`config.mk`:
```
export PLATFORM = ihp-sg13g2
export DESIGN_NAME = shift_module
export DESIGN_NICKNAME = d
export VERILOG_FILES = /design/src/rtl/shift_module_pkg.sv /design/src/rtl/shift_module_barrel_shift_core.sv /design/src/rtl/shift_module.sv
export SDC_FILE = /design/constraint.sdc
export NUM_CORES = 1
export LEC_CHECK = 0
export ABC_AREA = 1
export BUFFER_PORTS_ARGS = -buffer_cell sg13g2_buf_2
export CAP_MARGIN = 20
export CORE_ASPECT_RATIO = 1.25
export CORE_MARGIN = 24
export CORE_UTILIZATION = 50
export CTS_CLUSTER_DIAMETER = 120
export DETAILED_ROUTE_END_ITERATION = 12
export HOLD_SLACK_MARGIN = 0.08
export PLACE_DENSITY = 0.69
export SYNTH_ARGS = -nofsm -noshare
export SYNTH_HDL_FRONTEND = slang
export SYNTH_SLANG_ARGS = --single-unit
export TNS_END_PERCENT = 5
```
`constraint.sdc`:
```
create_clock -name clk -period 2.7 [get_ports clk]
set_input_delay 0.405 -clock clk [delete_from_list [all_inputs] [get_ports clk]]
set_output_delay 0.405 -clock clk [all_outputs]
set_load 0.03 [all_outputs]
```
`src/rtl/shift_module_pkg.sv`:
```
// rtl/shift_module_pkg.sv - shared widths and control encodings for shift_module
//
// Purpose : default operand/shift-amount widths and the named Type/Direction
//           encodings used by shift_module and its testbench.
// Ports   : none (package).
package shift_module_pkg;

    localparam int WIDTH   = 32;
    localparam int SHAMT_W = $clog2(WIDTH);

    localparam logic DIR_LEFT     = 1'b0;
    localparam logic DIR_RIGHT    = 1'b1;
    localparam logic TYPE_LOGICAL = 1'b0;
    localparam logic TYPE_ARITH   = 1'b1;

endpackage : shift_module_pkg

```
`src/rtl/shift_module_barrel_shift_core.sv`:
```
// rtl/shift_module_barrel_shift_core.sv - combinational log2(WIDTH)-stage barrel shifter
//
// Purpose : shifts data by amount, left (zero fill) or right (fill-bit fill).
// Ports   : data   [WIDTH-1:0]   operand
//           amount [SHAMT_W-1:0] unsigned shift distance
//           right                1 = shift right, 0 = shift left
//           fill                 bit shifted into vacated MSBs on a right shift
//           result [WIDTH-1:0]   shifted operand
module barrel_shift_core #(
    parameter int WIDTH   = 32,
    parameter int SHAMT_W = 5
) (
    input  logic [WIDTH-1:0]   data,
    input  logic [SHAMT_W-1:0] amount,
    input  logic               right,
    input  logic               fill,
    output logic [WIDTH-1:0]   result
);

    // stage[k] is the operand after stages 0..k-1 have been applied.
    logic [WIDTH-1:0] stage [0:SHAMT_W];

    assign stage[0] = data;

    for (genvar k = 0; k < SHAMT_W; k++) begin : g_stage
        localparam int SH = 2 ** k;

        logic [WIDTH-1:0] fill_mask;
        logic [WIDTH-1:0] shifted;

        // Ones in the SH most-significant positions vacated by a right shift.
        assign fill_mask = ~({WIDTH{1'b1}} >> SH);
        assign shifted   = right ? ((stage[k] >> SH) | (fill ? fill_mask : '0))
                                 : (stage[k] << SH);
        assign stage[k+1] = amount[k] ? shifted : stage[k];
    end

    assign result = stage[SHAMT_W];

endmodule : barrel_shift_core

```
`src/rtl/shift_module.sv`:
```
// rtl/shift_module.sv - registered logical/arithmetic left/right shifter, 1-cycle latency
//
// Purpose : captures a shift request when in_valid is high and presents the
//           result on Output with a one-cycle out_valid pulse the next cycle.
// Ports   : clk, rst_n (async, active low)
//           in_valid                request strobe, no backpressure
//           Input        [WIDTH-1:0]   operand
//           Shift_Amount [SHAMT_W-1:0] unsigned distance
//           Type                    0 = logical, 1 = arithmetic
//           Direction               0 = left, 1 = right
//           Output       [WIDTH-1:0]   registered result, holds when idle
//           out_valid               high one cycle per captured request
module shift_module #(
    parameter int WIDTH   = shift_module_pkg::WIDTH,
    parameter int SHAMT_W = shift_module_pkg::SHAMT_W
) (
    input  logic               clk,
    input  logic               rst_n,
    input  logic               in_valid,
    input  logic [WIDTH-1:0]   Input,
    input  logic [SHAMT_W-1:0] Shift_Amount,
    input  logic               Type,
    input  logic               Direction,
    output logic [WIDTH-1:0]   Output,
    output logic               out_valid
);

    import shift_module_pkg::*;

    logic             right;
    logic             fill;
    logic [WIDTH-1:0] shift_result;

    assign right = (Direction == DIR_RIGHT);
    // Sign extension only for an arithmetic right shift; left shifts always zero-fill.
    assign fill  = (Type == TYPE_ARITH) & right & Input[WIDTH-1];

    barrel_shift_core #(
        .WIDTH   (WIDTH),
        .SHAMT_W (SHAMT_W)
    ) u_core (
        .data   (Input),
        .amount (Shift_Amount),
        .right  (right),
        .fill   (fill),
        .result (shift_result)
    );

    always_ff @(posedge clk or negedge rst_n) begin
        if (!rst_n) begin
            Output    <= '0;
            out_valid <= 1'b0;
        end else begin
            out_valid <= in_valid;
            if (in_valid) begin
                Output <= shift_result;
            end
        end
    end

endmodule : shift_module

```
After elaboration in Yosys (flattened, before gate mapping)

Cells that the tools add are included.

Register bits: 33
Bits of input ports: 42
Output and inout bits: 33
Word-level logic and storage cells: 24

Mux-type cells: 15
Bitwise gates (word level): 7

Operators with widths:

| operator             | number |
|---|---|
| two-way mux 32 bit   | 15 |
| OR 16 x 32 -> 32 bit | 1 |
| OR 24 x 32 -> 32 bit | 1 |
| OR 28 x 32 -> 32 bit | 1 |
| OR 30 x 32 -> 32 bit | 1 |
| OR 31 x 32 -> 32 bit | 1 |
| AND 1 bit            | 2 |

Longest topological paths before layout

Gate-level depths: netlist of run 1.

Depth after elaboration: 18
Gate-level depth with buffers: 16
Gate-level depth less buffers: 15

Hierarchy

Synthesis of run 1 repeated with hierarchy kept, for this count alone.

Cells, all modules: 809
Area, all modules: 8,607.5 µm²

Modules (own cells, without submodules):

| module            | instances | cells each | area each (µm²) | sequential area each (µm²) |
|---|---|---|---|---|
| barrel_shift_core | 1         | 670        | 5,773.4         | 0.0 |
| shift_module      | 1         | 139        | 2,834.1         | 1,616.6 |

Least setup slack after synthesis of run 1

OpenSTA, ideal clock, no wires.

Kind: input to register
From: in Direction
To: reg Output[22]
Setup time: 0.122 ns
Arrival: 1.315 ns
Required time: 2.578 ns
Setup slack: 1.263 ns
Stages: 13
Buffers on the path: 3
Path through: buf_16 > nand2_1 > inv_2 > buf_4 > buf_8 > nand3_1 > nand3_1 > nand2_2 > nand3_1 > nand2_1 > nand3_1 > o21ai_1 > o21ai_1

Cells in the longest elaborated chain, start to end: 13
Elaborated cells on any way between the ends: 19
Those cells by class: 13 x mux; 6 x bitwise

RTL lines:

| what                 | RTL line                             | RTL |
|---|---|---|
| start, declared      | shift_module.sv:23                   | `input logic Direction,` |
| two-way mux 32 bit   | shift_module_barrel_shift_core.sv:33 | `assign shifted = right ? ((stage[k] >> SH) \| (fill ? fill_mask : '0))` |
| two-way mux 32 bit   | shift_module_barrel_shift_core.sv:35 | `assign stage[k+1] = amount[k] ? shifted : stage[k];` |
| OR 30 x 32 -> 32 bit | shift_module_barrel_shift_core.sv:33 |  |
| two-way mux 32 bit   | shift_module_barrel_shift_core.sv:33 |  |
| two-way mux 32 bit   | shift_module_barrel_shift_core.sv:35 |  |
| OR 28 x 32 -> 32 bit | shift_module_barrel_shift_core.sv:33 |  |
| two-way mux 32 bit   | shift_module_barrel_shift_core.sv:33 |  |
| two-way mux 32 bit   | shift_module_barrel_shift_core.sv:35 |  |
| OR 24 x 32 -> 32 bit | shift_module_barrel_shift_core.sv:33 |  |
| two-way mux 32 bit   | shift_module_barrel_shift_core.sv:33 |  |
| two-way mux 32 bit   | shift_module_barrel_shift_core.sv:35 |  |
| two-way mux 32 bit   | shift_module_barrel_shift_core.sv:33 |  |
| two-way mux 32 bit * | shift_module_barrel_shift_core.sv:35 |  |
| end signal, assigned | shift_module.sv:56                   | `Output <= shift_result;` |
| end, declared        | shift_module.sv:24                   | `output logic [WIDTH-1:0] Output,` |

Every way passes the cells marked *; elsewhere a longest branch is shown, timed or not.
A chain may end at the register's enable or synchronous reset.

Worst setup path in the final report of run 1

Ends and elaborated chain as after synthesis.

==> results.py, run 1 <==
metrics = {
    "status": {
        "status": "finished, final reports clean",
    },
    "power": {
        "p_sw_share_pct": 30.8,
        "leakagePower_nw": 470,
        "power_switching_w": 0.000518,
        "power_density_nw_per_um2": 191,
        "ir_drop_v": 0.00484,
        "comb_power_share_pct": 32.3,
        "power_frac_seq_pct": 44.4,
        "intPower_w": 0.00117,
        "clkPwrFrac_pct": 23.2,
    },
    "sta": {
        "period_minus_slack_ns": 2.04,
        "slew_headroom_pct": 87.8,
        "setup_viol": 0,
        "rsz0062_at_grt": "no",
        "fin_setup_tns_ns": 0,
        "worstMarginPinSlew_ns": 0.306,
        "finalHoldViolations": 0,
        "setup_slack_ns": 0.661,
        "fmax_mhz": 490,
        "fanout_violations": 0,
        "report.final.slew_viol_count": 0,
        "min_period_over_period_pct": 75.5,
        "fin_skew_ns": 0,
    },
    "logic_synthesis": {
        "synth_comb_area_leader": "simple AND/OR/NAND/NOR gates",
        "ys_types": 27,
        "synth_simple_gate_area_share_pct": 60.1,
        "synth_compound_area_share_pct": 7.93,
        "syn_inst": 782,
        "ys_seq_area_share_pct": 19.8,
        "syn-cell-area_um2": 8160,
        "synth_top_cell_area_share_pct": 28.0,
        "synth_area_leaders": "nand2_1, nand3_1, dfrbpq_1, a21oi_1, nand2b_1",
        "synth_seq_cells": 33,
        "syn_avg_cell_area_um2": 10.4,
        "synth_top_area_cell": "nand2_1",
        "synthMuxAreaShare_pct": 0,
        "yosysWarnings": 1,
        "syn_nets": 824,
        "synthXorXnorAreaFrac_pct": 0,
    },
    "clocking": {
        "htreeDepth": 3,
        "cts_setup_buffers": 0,
        "clk_pin_slew_ns": 0.03,
        "cts_resized": 0,
        "clockRootBuffer": "buf_8",
        "max-clock-path-buffers": 2,
        "clk_latency_ns": 0.17,
        "cts_tree": "done",
        "clkSinkCount": 33,
        "cts_buffers": 9,
        "postCtsHoldBufs": 0,
    },
    "route": {
        "ant_nets": 0,
        "drc": 0,
        "routedWlPerCell_um": 22.7,
        "viasPerCell": 6.32,
        "drt-initial-drc-count": 380,
        "vias": 5655,
        "dr.pass1.iters": 4,
        "drt_wl_total_um": 20300,
    },
    "floorplanning": {
        "rows": 37,
        "die_height_um": 191,
        "start_util_pct": 51.1,
        "core-area_um2": 16000,
        "die-area_um2": 31000,
        "tapCellCount": 0,
        "die-width_um": 162,
        "ioPinCount": 75,
    },
    "global_routing": {
        "grt_usage_pct": 8.81,
        "antenna_found_initial": 0,
        "overflow": 0,
        "grt_pass1_wl_um": 32400,
        "grt_max_degree": 9,
        "grt_pass1_vias": 5444,
    },
    "worst_setup_path": {
        "end_kind": "register",
        "worstPathCellList": "buf_2 > buf_1 > buf_1 > buf_1 > nand2_1 > nand3_1 > nand3_1 > nand3_1 > nand2_1 > nand3_1 > nand2_1 > nand3_1 > o21ai_1 > o21ai_1",
        "path_max_fanout": 8,
        "critPathLaunchType": "input port",
        "critPathKind": "input port to register",
        "arrival_ns": 2.08,
        "cp_slowest_stage_delay_ns": 0.20,
        "cp.required_ns": 2.74,
        "cpMostUsedCell": "nand3_1",
        "crit_slowest_cell": "nand3_1",
    },
    "cells_and_area": {
        "layout.filler_cells": 1048,
        "layout.nets": 932,
        "syn2layout_area_growth_pct": 7.91,
        "drive_gt1_share_pct": 11.4,
        "regArea_um2": 1620,
        "fin_util_pct": 55.1,
        "design_area_um2": 8810,
        "multi_input_area_um2": 5550,
        "antenna_cells": 0,
    },
    "placement": {
        "dp_hpwl_um": 17400,
        "portBuffers": 74,
        "pre_cts_slack_ns": 0.522,
        "gp_congestion": 0.533,
        "placedInstanceArea_um2": 8560,
    },
    "worst_hold_path": {
        "hold_path_class": "register to register",
    },
    "run": {
        "cap_violations": 0,
    },
}
path summary, 6_finish.rpt:
path	startpoint	endpoint	slack [ns]	depth (start not counted)
hold / removal	Output[21]$_DFFE_PN0P_	Output[21]$_DFFE_PN0P_	0.29	2
setup reg to reg	Output[22]$_DFFE_PN0P_	Output[22]$_DFFE_PN0P_	2.26	2
hold reg to reg	Output[21]$_DFFE_PN0P_	Output[21]$_DFFE_PN0P_	0.29	2
max in group asynchronous	rst_n	Output[9]$_DFFE_PN0P_	1.62	4
setup / recovery	Direction	Output[22]$_DFFE_PN0P_	0.66	14
min in group asynchronous	rst_n	Output[30]$_DFFE_PN0P_	0.46	1
layout by cell type, fill, tap and decap left out, types with 6 or more instances in the layout:
master,instances
a21o_1,7
a21oi_1,42
buf_1,74
buf_2,75
buf_8,9
dfrbpq_1,33
inv_1,19
nand2_1,315
nand2_2,6
nand2b_1,35
nand3_1,195
nor2_1,37
nor2b_1,7
o21ai_1,16
area by class of cell:
cell class	count	area share, %
Inverter	21	1.96
Clock buffer	9	2.41
Timing Repair Buffer	149	13.8
Clock inverter	7	0.433
Sequential cell	33	18.4
Multi-Input combinational cell	676	63.0
cells by family (layout without fill, tap and decap cells):
kind of cell | count (synthesis) | after routing
and+or+nand+nor | 608 | 608
DFF | 33 | 33
AOI/OAI and AO/OA | 68 | 68
buffers and inverters | 73 | 186
synthesized netlist by cell type, drive strengths merged:
library cell	n
dfrbpq	33
a21oi	42
nor2b	8
buf	50
nand4	3
nor2	39
inv	21
o21ai	16
nand2b	35
nand2	321
nor3	2
a22oi	3
nand3	195
a21o	7
dlygate4sd2	2
nand3b	1
and2	4
per-layer routing:
| metal | GRT usage (%) | routed length, um |
|---|---|---|
| Metal2 | 22.3 | 9920 |
| Metal3 | 13.8 | 9200 |
| Metal4 | 0.146 | 1230 |
| Metal5 | 0 | 0 |
power groups by stage:
stage               sequential, W  clock [W]  combinational, W
floorplan                0.000808          0          0.000335
global placement         0.000752          0          0.000533
detailed placement       0.000753          0          0.000541
CTS                      0.000749   0.000398          0.000543
global route             0.000754   0.000417          0.000605
finish                   0.000748   0.000391          0.000545
worst max-delay path, delay by kind of cell:
kind                   cells  cell delay (ns)
and+or+nand+nor            8             0.87
AOI/OAI and AO/OA          2             0.19
buffers and inverters      4             0.61
through the flow:
stage          hold WS, ns  power (W)  std cells
6_report             0.290    0.00168        895
5_1_grt              0.309    0.00178        895
4_1_cts              0.293    0.00169        895
3_5_place_dp         0.283    0.00129        879
3_3_place_gp         0.282    0.00128        879
2_1_floorplan        0.360    0.00114        782
sequential cells by signal (all words and copies together), names as in the netlist:
name,cells
out_valid,1
Output,32
No activity file was read; power rests on OpenSTA's default activity.
==> run 2, diff against run 1 <==
Settings changed: ABC_AREA 1 to 0, PLACE_DENSITY 0.69 to 0.71.
Clock period 2.7 ns to 1.75 ns, I/O delays scaled along.
==> run 2 against run 1 <==
Compared with the run above:
- sequential cell count unchanged
- first-iteration DRC count increased by 120%
- sequential power rose by 56%
- global-route usage increased by 2.1 points
- worst setup slack got worse by 0.52 ns
- core utilization rose by 2.3 points
- power rose by 73%
- critical endpoint is now Output[2]$_DFFE_PN0P_
- die area rose by 13%
==> results.py, run 2 <==
metrics = {
    "sta": {
        "fanout_violations": 0,
        "setup_viol": 0,
        "report.final.slew_viol_count": 0,
        "fmax_mhz": 622,
        "worstMarginPinSlew_ns": 0.384,
        "setup_slack_ns": 0.142,
        "rsz0062_at_grt": "no",
        "min_period_over_period_pct": 91.9,
        "fin_skew_ns": 0,
        "fin_hold_ws_ns": 0.296,
        "slew_headroom_pct": 84.7,
        "period_minus_slack_ns": 1.61,
        "finalHoldViolations": 0,
    },
    "global_routing": {
        "antenna_found_initial": 0,
        "grt_pass1_vias": 6540,
        "overflow": 0,
        "grt_pass1_wl_um": 44300,
        "grt_max_degree": 9,
        "grt_usage_pct": 10.9,
    },
    "clocking": {
        "cts_setup_buffers": 0,
        "clkSinkCount": 33,
        "cts_tree": "done",
        "max-clock-path-buffers": 2,
        "cts_resized": 0,
        "clockRootBuffer": "buf_8",
        "clk_pin_slew_ns": 0.03,
        "htreeDepth": 3,
        "postCtsHoldBufs": 0,
        "cts_buffers": 9,
        "clk_latency_ns": 0.17,
    },
    "cells_and_area": {
        "layout.nets": 966,
        "layout.filler_cells": 1135,
        "fin_util_pct": 57.4,
        "antenna_cells": 0,
        "design_area_um2": 10800,
        "regMostFlops": "Output",
        "drive_gt1_share_pct": 12.8,
        "largest_reg_flops": 32,
        "largest_registers": "Output (32), out_valid (1)",
        "syn2layout_area_growth_pct": 11.4,
        "layout_commonest_cell": "buf_1",
        "mostFrequentLayoutCells": "buf_1, buf_2, a21oi_1",
    },
    "power": {
        "power_density_nw_per_um2": 270,
        "ir_drop_v": 0.0116,
        "leakagePower_nw": 549,
        "finalPower_w": 0.00291,
    },
    "placement": {
        "dp_hpwl_um": 24000,
        "pre_cts_slack_ns": -0.000651,
        "placedInstanceArea_um2": 10500,
        "portBuffers": 74,
        "gp_congestion": 0.584,
    },
    "route": {
        "viasPerCell": 7.41,
        "ant_nets": 0,
        "drc": 0,
        "drt-initial-drc-count": 834,
        "vias": 6882,
        "dr.pass1.iters": 5,
        "drt_wl_total_um": 28700,
        "routedWlPerCell_um": 30.9,
    },
    "floorplanning": {
        "die-area_um2": 35100,
        "die_height_um": 204,
        "core-area_um2": 18800,
        "ioPinCount": 75,
        "tapCellCount": 0,
        "rows": 40,
        "die-width_um": 172,
        "start_util_pct": 51.5,
    },
    "worst_setup_path": {
        "worstPathCellList": "buf_2 > buf_1 > inv_1 > buf_1 > a21oi_1 > a21oi_1 > a22oi_1 > nand2b_1 > and4_1 > a22oi_1",
        "arrival_ns": 1.65,
        "path_buf_inv": 4,
        "crit_slowest_cell": "inv_1",
        "critPathLaunchType": "input port",
        "crit_family": "buffers and inverters",
        "end_kind": "register",
        "path_max_fanout": 8,
        "critPathKind": "input port to register",
        "cp.required_ns": 1.79,
        "cp_slowest_stage_delay_ns": 0.22,
    },
    "logic_synthesis": {
        "syn_avg_cell_area_um2": 12.4,
        "syn_inst": 778,
        "synthXorXnorAreaFrac_pct": 0,
        "synth_area_leaders": "dfrbpq_1, mux2_1, a21oi_1, o21ai_1, a221oi_1",
        "synth_top_cell_area_share_pct": 16.7,
        "yosysMostFrequentCell": "a21oi_1",
        "yosys-top-cells-count": "a21oi_1, mux2_1, o21ai_1, nor2_1",
        "synth_compound_area_share_pct": 29.7,
        "synthMuxAreaShare_pct": 17.0,
        "syn_nets": 820,
        "syn-cell-area_um2": 9680,
        "synth_top_area_cell": "dfrbpq_1",
        "ys_seq_area_share_pct": 16.7,
        "synth_comb_area_leader": "compound AO/OA/AOI/OAI gates",
        "ys_types": 31,
        "yosysWarnings": 1,
        "synth_seq_cells": 33,
        "synth_ff_type": "dfrbpq_1",
        "synth_simple_gate_area_share_pct": 23.8,
    },
    "status": {
        "status": "finished, final reports clean",
    },
    "worst_hold_path": {
        "hold_path_class": "register to register",
    },
    "run": {
        "cap_violations": 0,
    },
}
-- run 2: through the flow --
step / TNS, ns / std cells
2_1_floorplan: 0 / 778
3_3_place_gp: 0 / 913
3_5_place_dp: -0.000651 / 913
4_1_cts: 0 / 929
5_1_grt: 0 / 929
6_report: 0 / 929
-- run 2: layout make-up --
class | count | area [um2] | share of cell area [%]
flip-flops and latches | 33 | 1620 | 15.0
inverters | 22 | 125 | 1.16
repair buffers | 232 | 1980 | 18.4
clock inverters | 7 | 38.1 | 0.353
clock buffers | 9 | 212 | 1.97
multi-input cells | 626 | 6820 | 63.2
-- run 2: metal layers --
layer	vias to the layer above	global-route usage, %	wire (um)
Metal1	3159	-	-
Metal2	3178	26.8	12900
Metal3	533	15.9	12000
Metal4	12	1.88	3720
Metal5	-	0	47
-- run 2: worst paths after layout --
check	startpoint	to	slack, ns	depth (start not counted)
setup / recovery	Direction	Output[2]$_DFFE_PN0P_	0.14	10
hold / removal	Output[4]$_DFFE_PN0P_	Output[4]$_DFFE_PN0P_	0.30	2
setup reg to reg	Output[14]$_DFFE_PN0P_	Output[14]$_DFFE_PN0P_	1.17	2
min in group asynchronous	rst_n	out_valid$_DFF_PN0_	0.34	1
hold reg to reg	Output[4]$_DFFE_PN0P_	Output[4]$_DFFE_PN0P_	0.30	2
max in group asynchronous	rst_n	Output[15]$_DFFE_PN0P_	1.11	2
-- run 2: power by group --
| group | switching (W) | internal (W) |
|---|---|---|
| Combinational | 0.000691 | 0.000448 |
| Clock | 0.000219 | 0.000389 |
| Sequential | 0.0000313 | 0.00114 |
-- run 2: worst min-delay path: stages (launching register included) --
cell      delay, ns
dfrbpq_1       0.17
inv_1          0.04
a21oi_1        0.05
-- run 2: cells by family after synthesis --
family | after synthesis
AND/OR/NAND/NOR | 268
flip-flops | 33
multiplexers | 85
AO/OA/AOI/OAI | 273
buffers and inverters | 119
==> run 3, diff against run 2 <==
Clock period 1.75 ns to 1.4 ns, I/O delays scaled along.
==> run 3 against run 2 <==
Compared with the run above:
- the flow now finishes with violations (setup timing)
- core utilization increased by 10 points
- clock power up 23%
- non-clock buffer count rose by 150
- largest cell class unchanged
- hold slack worse by 0.017 ns
- critical endpoint is now Output[8]$_DFFE_PN0P_
- combinational power up 51%
- worst setup slack worse by 0.15 ns
- critical path type unchanged
- wire length grew 9.1%
- highest routed layer unchanged
- largest power group is now combinational logic
- clock skew stayed put
- critical path depth decreased by 1
- final area rose by 18%
==> results.py, run 3 (same netlist as run 2, synthesis figures left out) <==
metrics = {
    "power": {
        "leakagePower_nw": 472,
        "power_density_nw_per_um2": 308,
        "ir_drop_v": 0.0119,
        "finalPower_w": 0.00393,
    },
    "floorplanning": {
        "die-width_um": 172,
        "core-area_um2": 18800,
        "rows": 40,
        "die-area_um2": 35100,
        "start_util_pct": 51.5,
        "tapCellCount": 0,
        "die_height_um": 204,
        "ioPinCount": 75,
    },
    "sta": {
        "fin_hold_ws_ns": 0.279,
        "min_period_over_period_pct": 100,
        "fanout_violations": 0,
        "fin_skew_ns": 0,
        "worstMarginPinSlew_ns": 0.293,
        "rsz0062_at_grt": "yes",
        "setup_viol": 2,
        "report.final.slew_viol_count": 0,
        "setup_slack_ns": -0.00577,
        "slew_headroom_pct": 88.3,
        "period_minus_slack_ns": 1.41,
        "fmax_mhz": 711,
        "finalHoldViolations": 0,
    },
    "route": {
        "ant_nets": 0,
        "metal4_length_um": 4410,
        "viasPerCell": 7.04,
        "drt_wl_total_um": 31300,
        "routedWlPerCell_um": 29.0,
        "vias": 7596,
        "drt-initial-drc-count": 851,
        "wl_metal3_um": 12300,
        "drc": 0,
        "wl_metal2_um": 14500,
        "dr.pass1.iters": 5,
    },
    "cells_and_area": {
        "design_area_um2": 12700,
        "layout.nets": 1116,
        "regArea_um2": 1620,
        "syn2layout_area_growth_pct": 31.6,
        "drive_gt1_share_pct": 19.7,
        "largest_registers": "Output (32), out_valid (1)",
        "layout.filler_cells": 971,
        "layout_commonest_cell": "buf_1",
        "mostFrequentLayoutCells": "buf_1, buf_2, a21oi_1",
        "multi_input_area_um2": 6900,
        "antenna_cells": 0,
        "regMostFlops": "Output",
        "largest_reg_flops": 32,
    },
    "clocking": {
        "max-clock-path-buffers": 2,
        "clockRootBuffer": "buf_8",
        "cts_buffers": 9,
        "cts_tree": "done",
        "clk_pin_slew_ns": 0.03,
        "htreeDepth": 3,
        "clk_latency_ns": 0.17,
        "clkSinkCount": 33,
    },
    "status": {
        "status": "complete, but fails checks",
        "violations": "setup timing",
    },
    "placement": {
        "dp_hpwl_um": 25500,
        "portBuffers": 74,
        "gp_congestion": 0.618,
        "pre_cts_slack_ns": -0.475,
        "placedInstanceArea_um2": 11800,
    },
    "worst_setup_path": {
        "cp.required_ns": 1.45,
        "end_kind": "register",
        "cp-startpoint": "Direction",
        "regToRegStartpoint": "Output[24]$_DFFE_PN0P_",
        "critPathLaunchType": "input port",
        "r2r_setup_slack_ns": 0.83,
        "arrival_ns": 1.46,
        "r2r_cells": 4,
        "path_max_fanout": 4,
        "rr_endpoint": "Output[24]$_DFFE_PN0P_",
        "critPathKind": "input port to register",
    },
    "run": {
        "cap_violations": 0,
    },
    "global_routing": {
        "grt_max_degree": 9,
        "grt_pass1_vias": 7018,
        "grt_pass1_wl_um": 46900,
        "overflow": 0,
        "grt_usage_pct": 11.4,
        "antenna_found_initial": 0,
    },
    "worst_hold_path": {
        "hold_path_class": "input port to async pin",
    },
}
[run 3: cell count changes in the layout (fill, tap and decap cells not counted), sizes merged]
cell / change
buf: +150
[run 3: final cells by class]
type	count	area share, %
clock inverter	7	0.299
clock buffer	9	1.67
inverter	22	0.996
sequential	33	12.7
multi-input combinational	626	54.1
timing repair buffer	382	30.2
[run 3: stage by stage]
step	util [%]	setup TNS (ns)	std cells
after floorplan	-	0	778
after global placement	62.7	-4.79	1040
after detailed placement	62.8	-12.43	1044
after CTS	65.0	-0.00411	1066
after global routing	67.8	-0.434	1079
final	67.8	-0.00799	1079
[run 3: worst max-delay path, stage by stage]
cell      delay [ns]
buf_8           0.06
buf_1           0.12
mux2_1          0.19
mux2_1          0.13
a221oi_1        0.26
a21o_1          0.21
o21ai_1         0.11
o21ai_1         0.12
nand2_1         0.05
[run 3: timing repair]
action / 4_1_cts / 5_1_grt
hold endpoints to repair: 0 / 0
setup endpoints to repair: 32 / 32
hold buffers: 0 / 0
pin swaps: 11 / 38
cloned: 0 / 0
setup buffers: 6 / 14
resized for setup: 17 / 48
[run 3: power by group]
group	switching, W	internal (W)
Clock	0.000264	0.000485
Sequential	0.0000398	0.00142
Combinational	0.000945	0.000775
Total	0.00125	0.00268
[run 3: layer usage]
layer / share of wire, % / global-route usage (%) / up-vias
Metal2: 46 / 29.2 / 3505
Metal1: - / - / 3453
Metal3: 39 / 16.0 / 629
Metal4: 14 / 1.80 / 9
Metal5: 0.10 / 0 / -
[run 3: worst max path at each step]
stage,endpoint,cells past startpoint
final,Output[8]$_DFFE_PN0P_,9
after global routing,Output[3]$_DFFE_PN0P_,13
after global placement,Output[30]$_DFFE_PN0P_,10
after detailed placement,Output[7]$_DFFE_PN0P_,12
after floorplan,Output[11]$_DFFE_PN0P_,9
after CTS,Output[15]$_DFFE_PN0P_,11
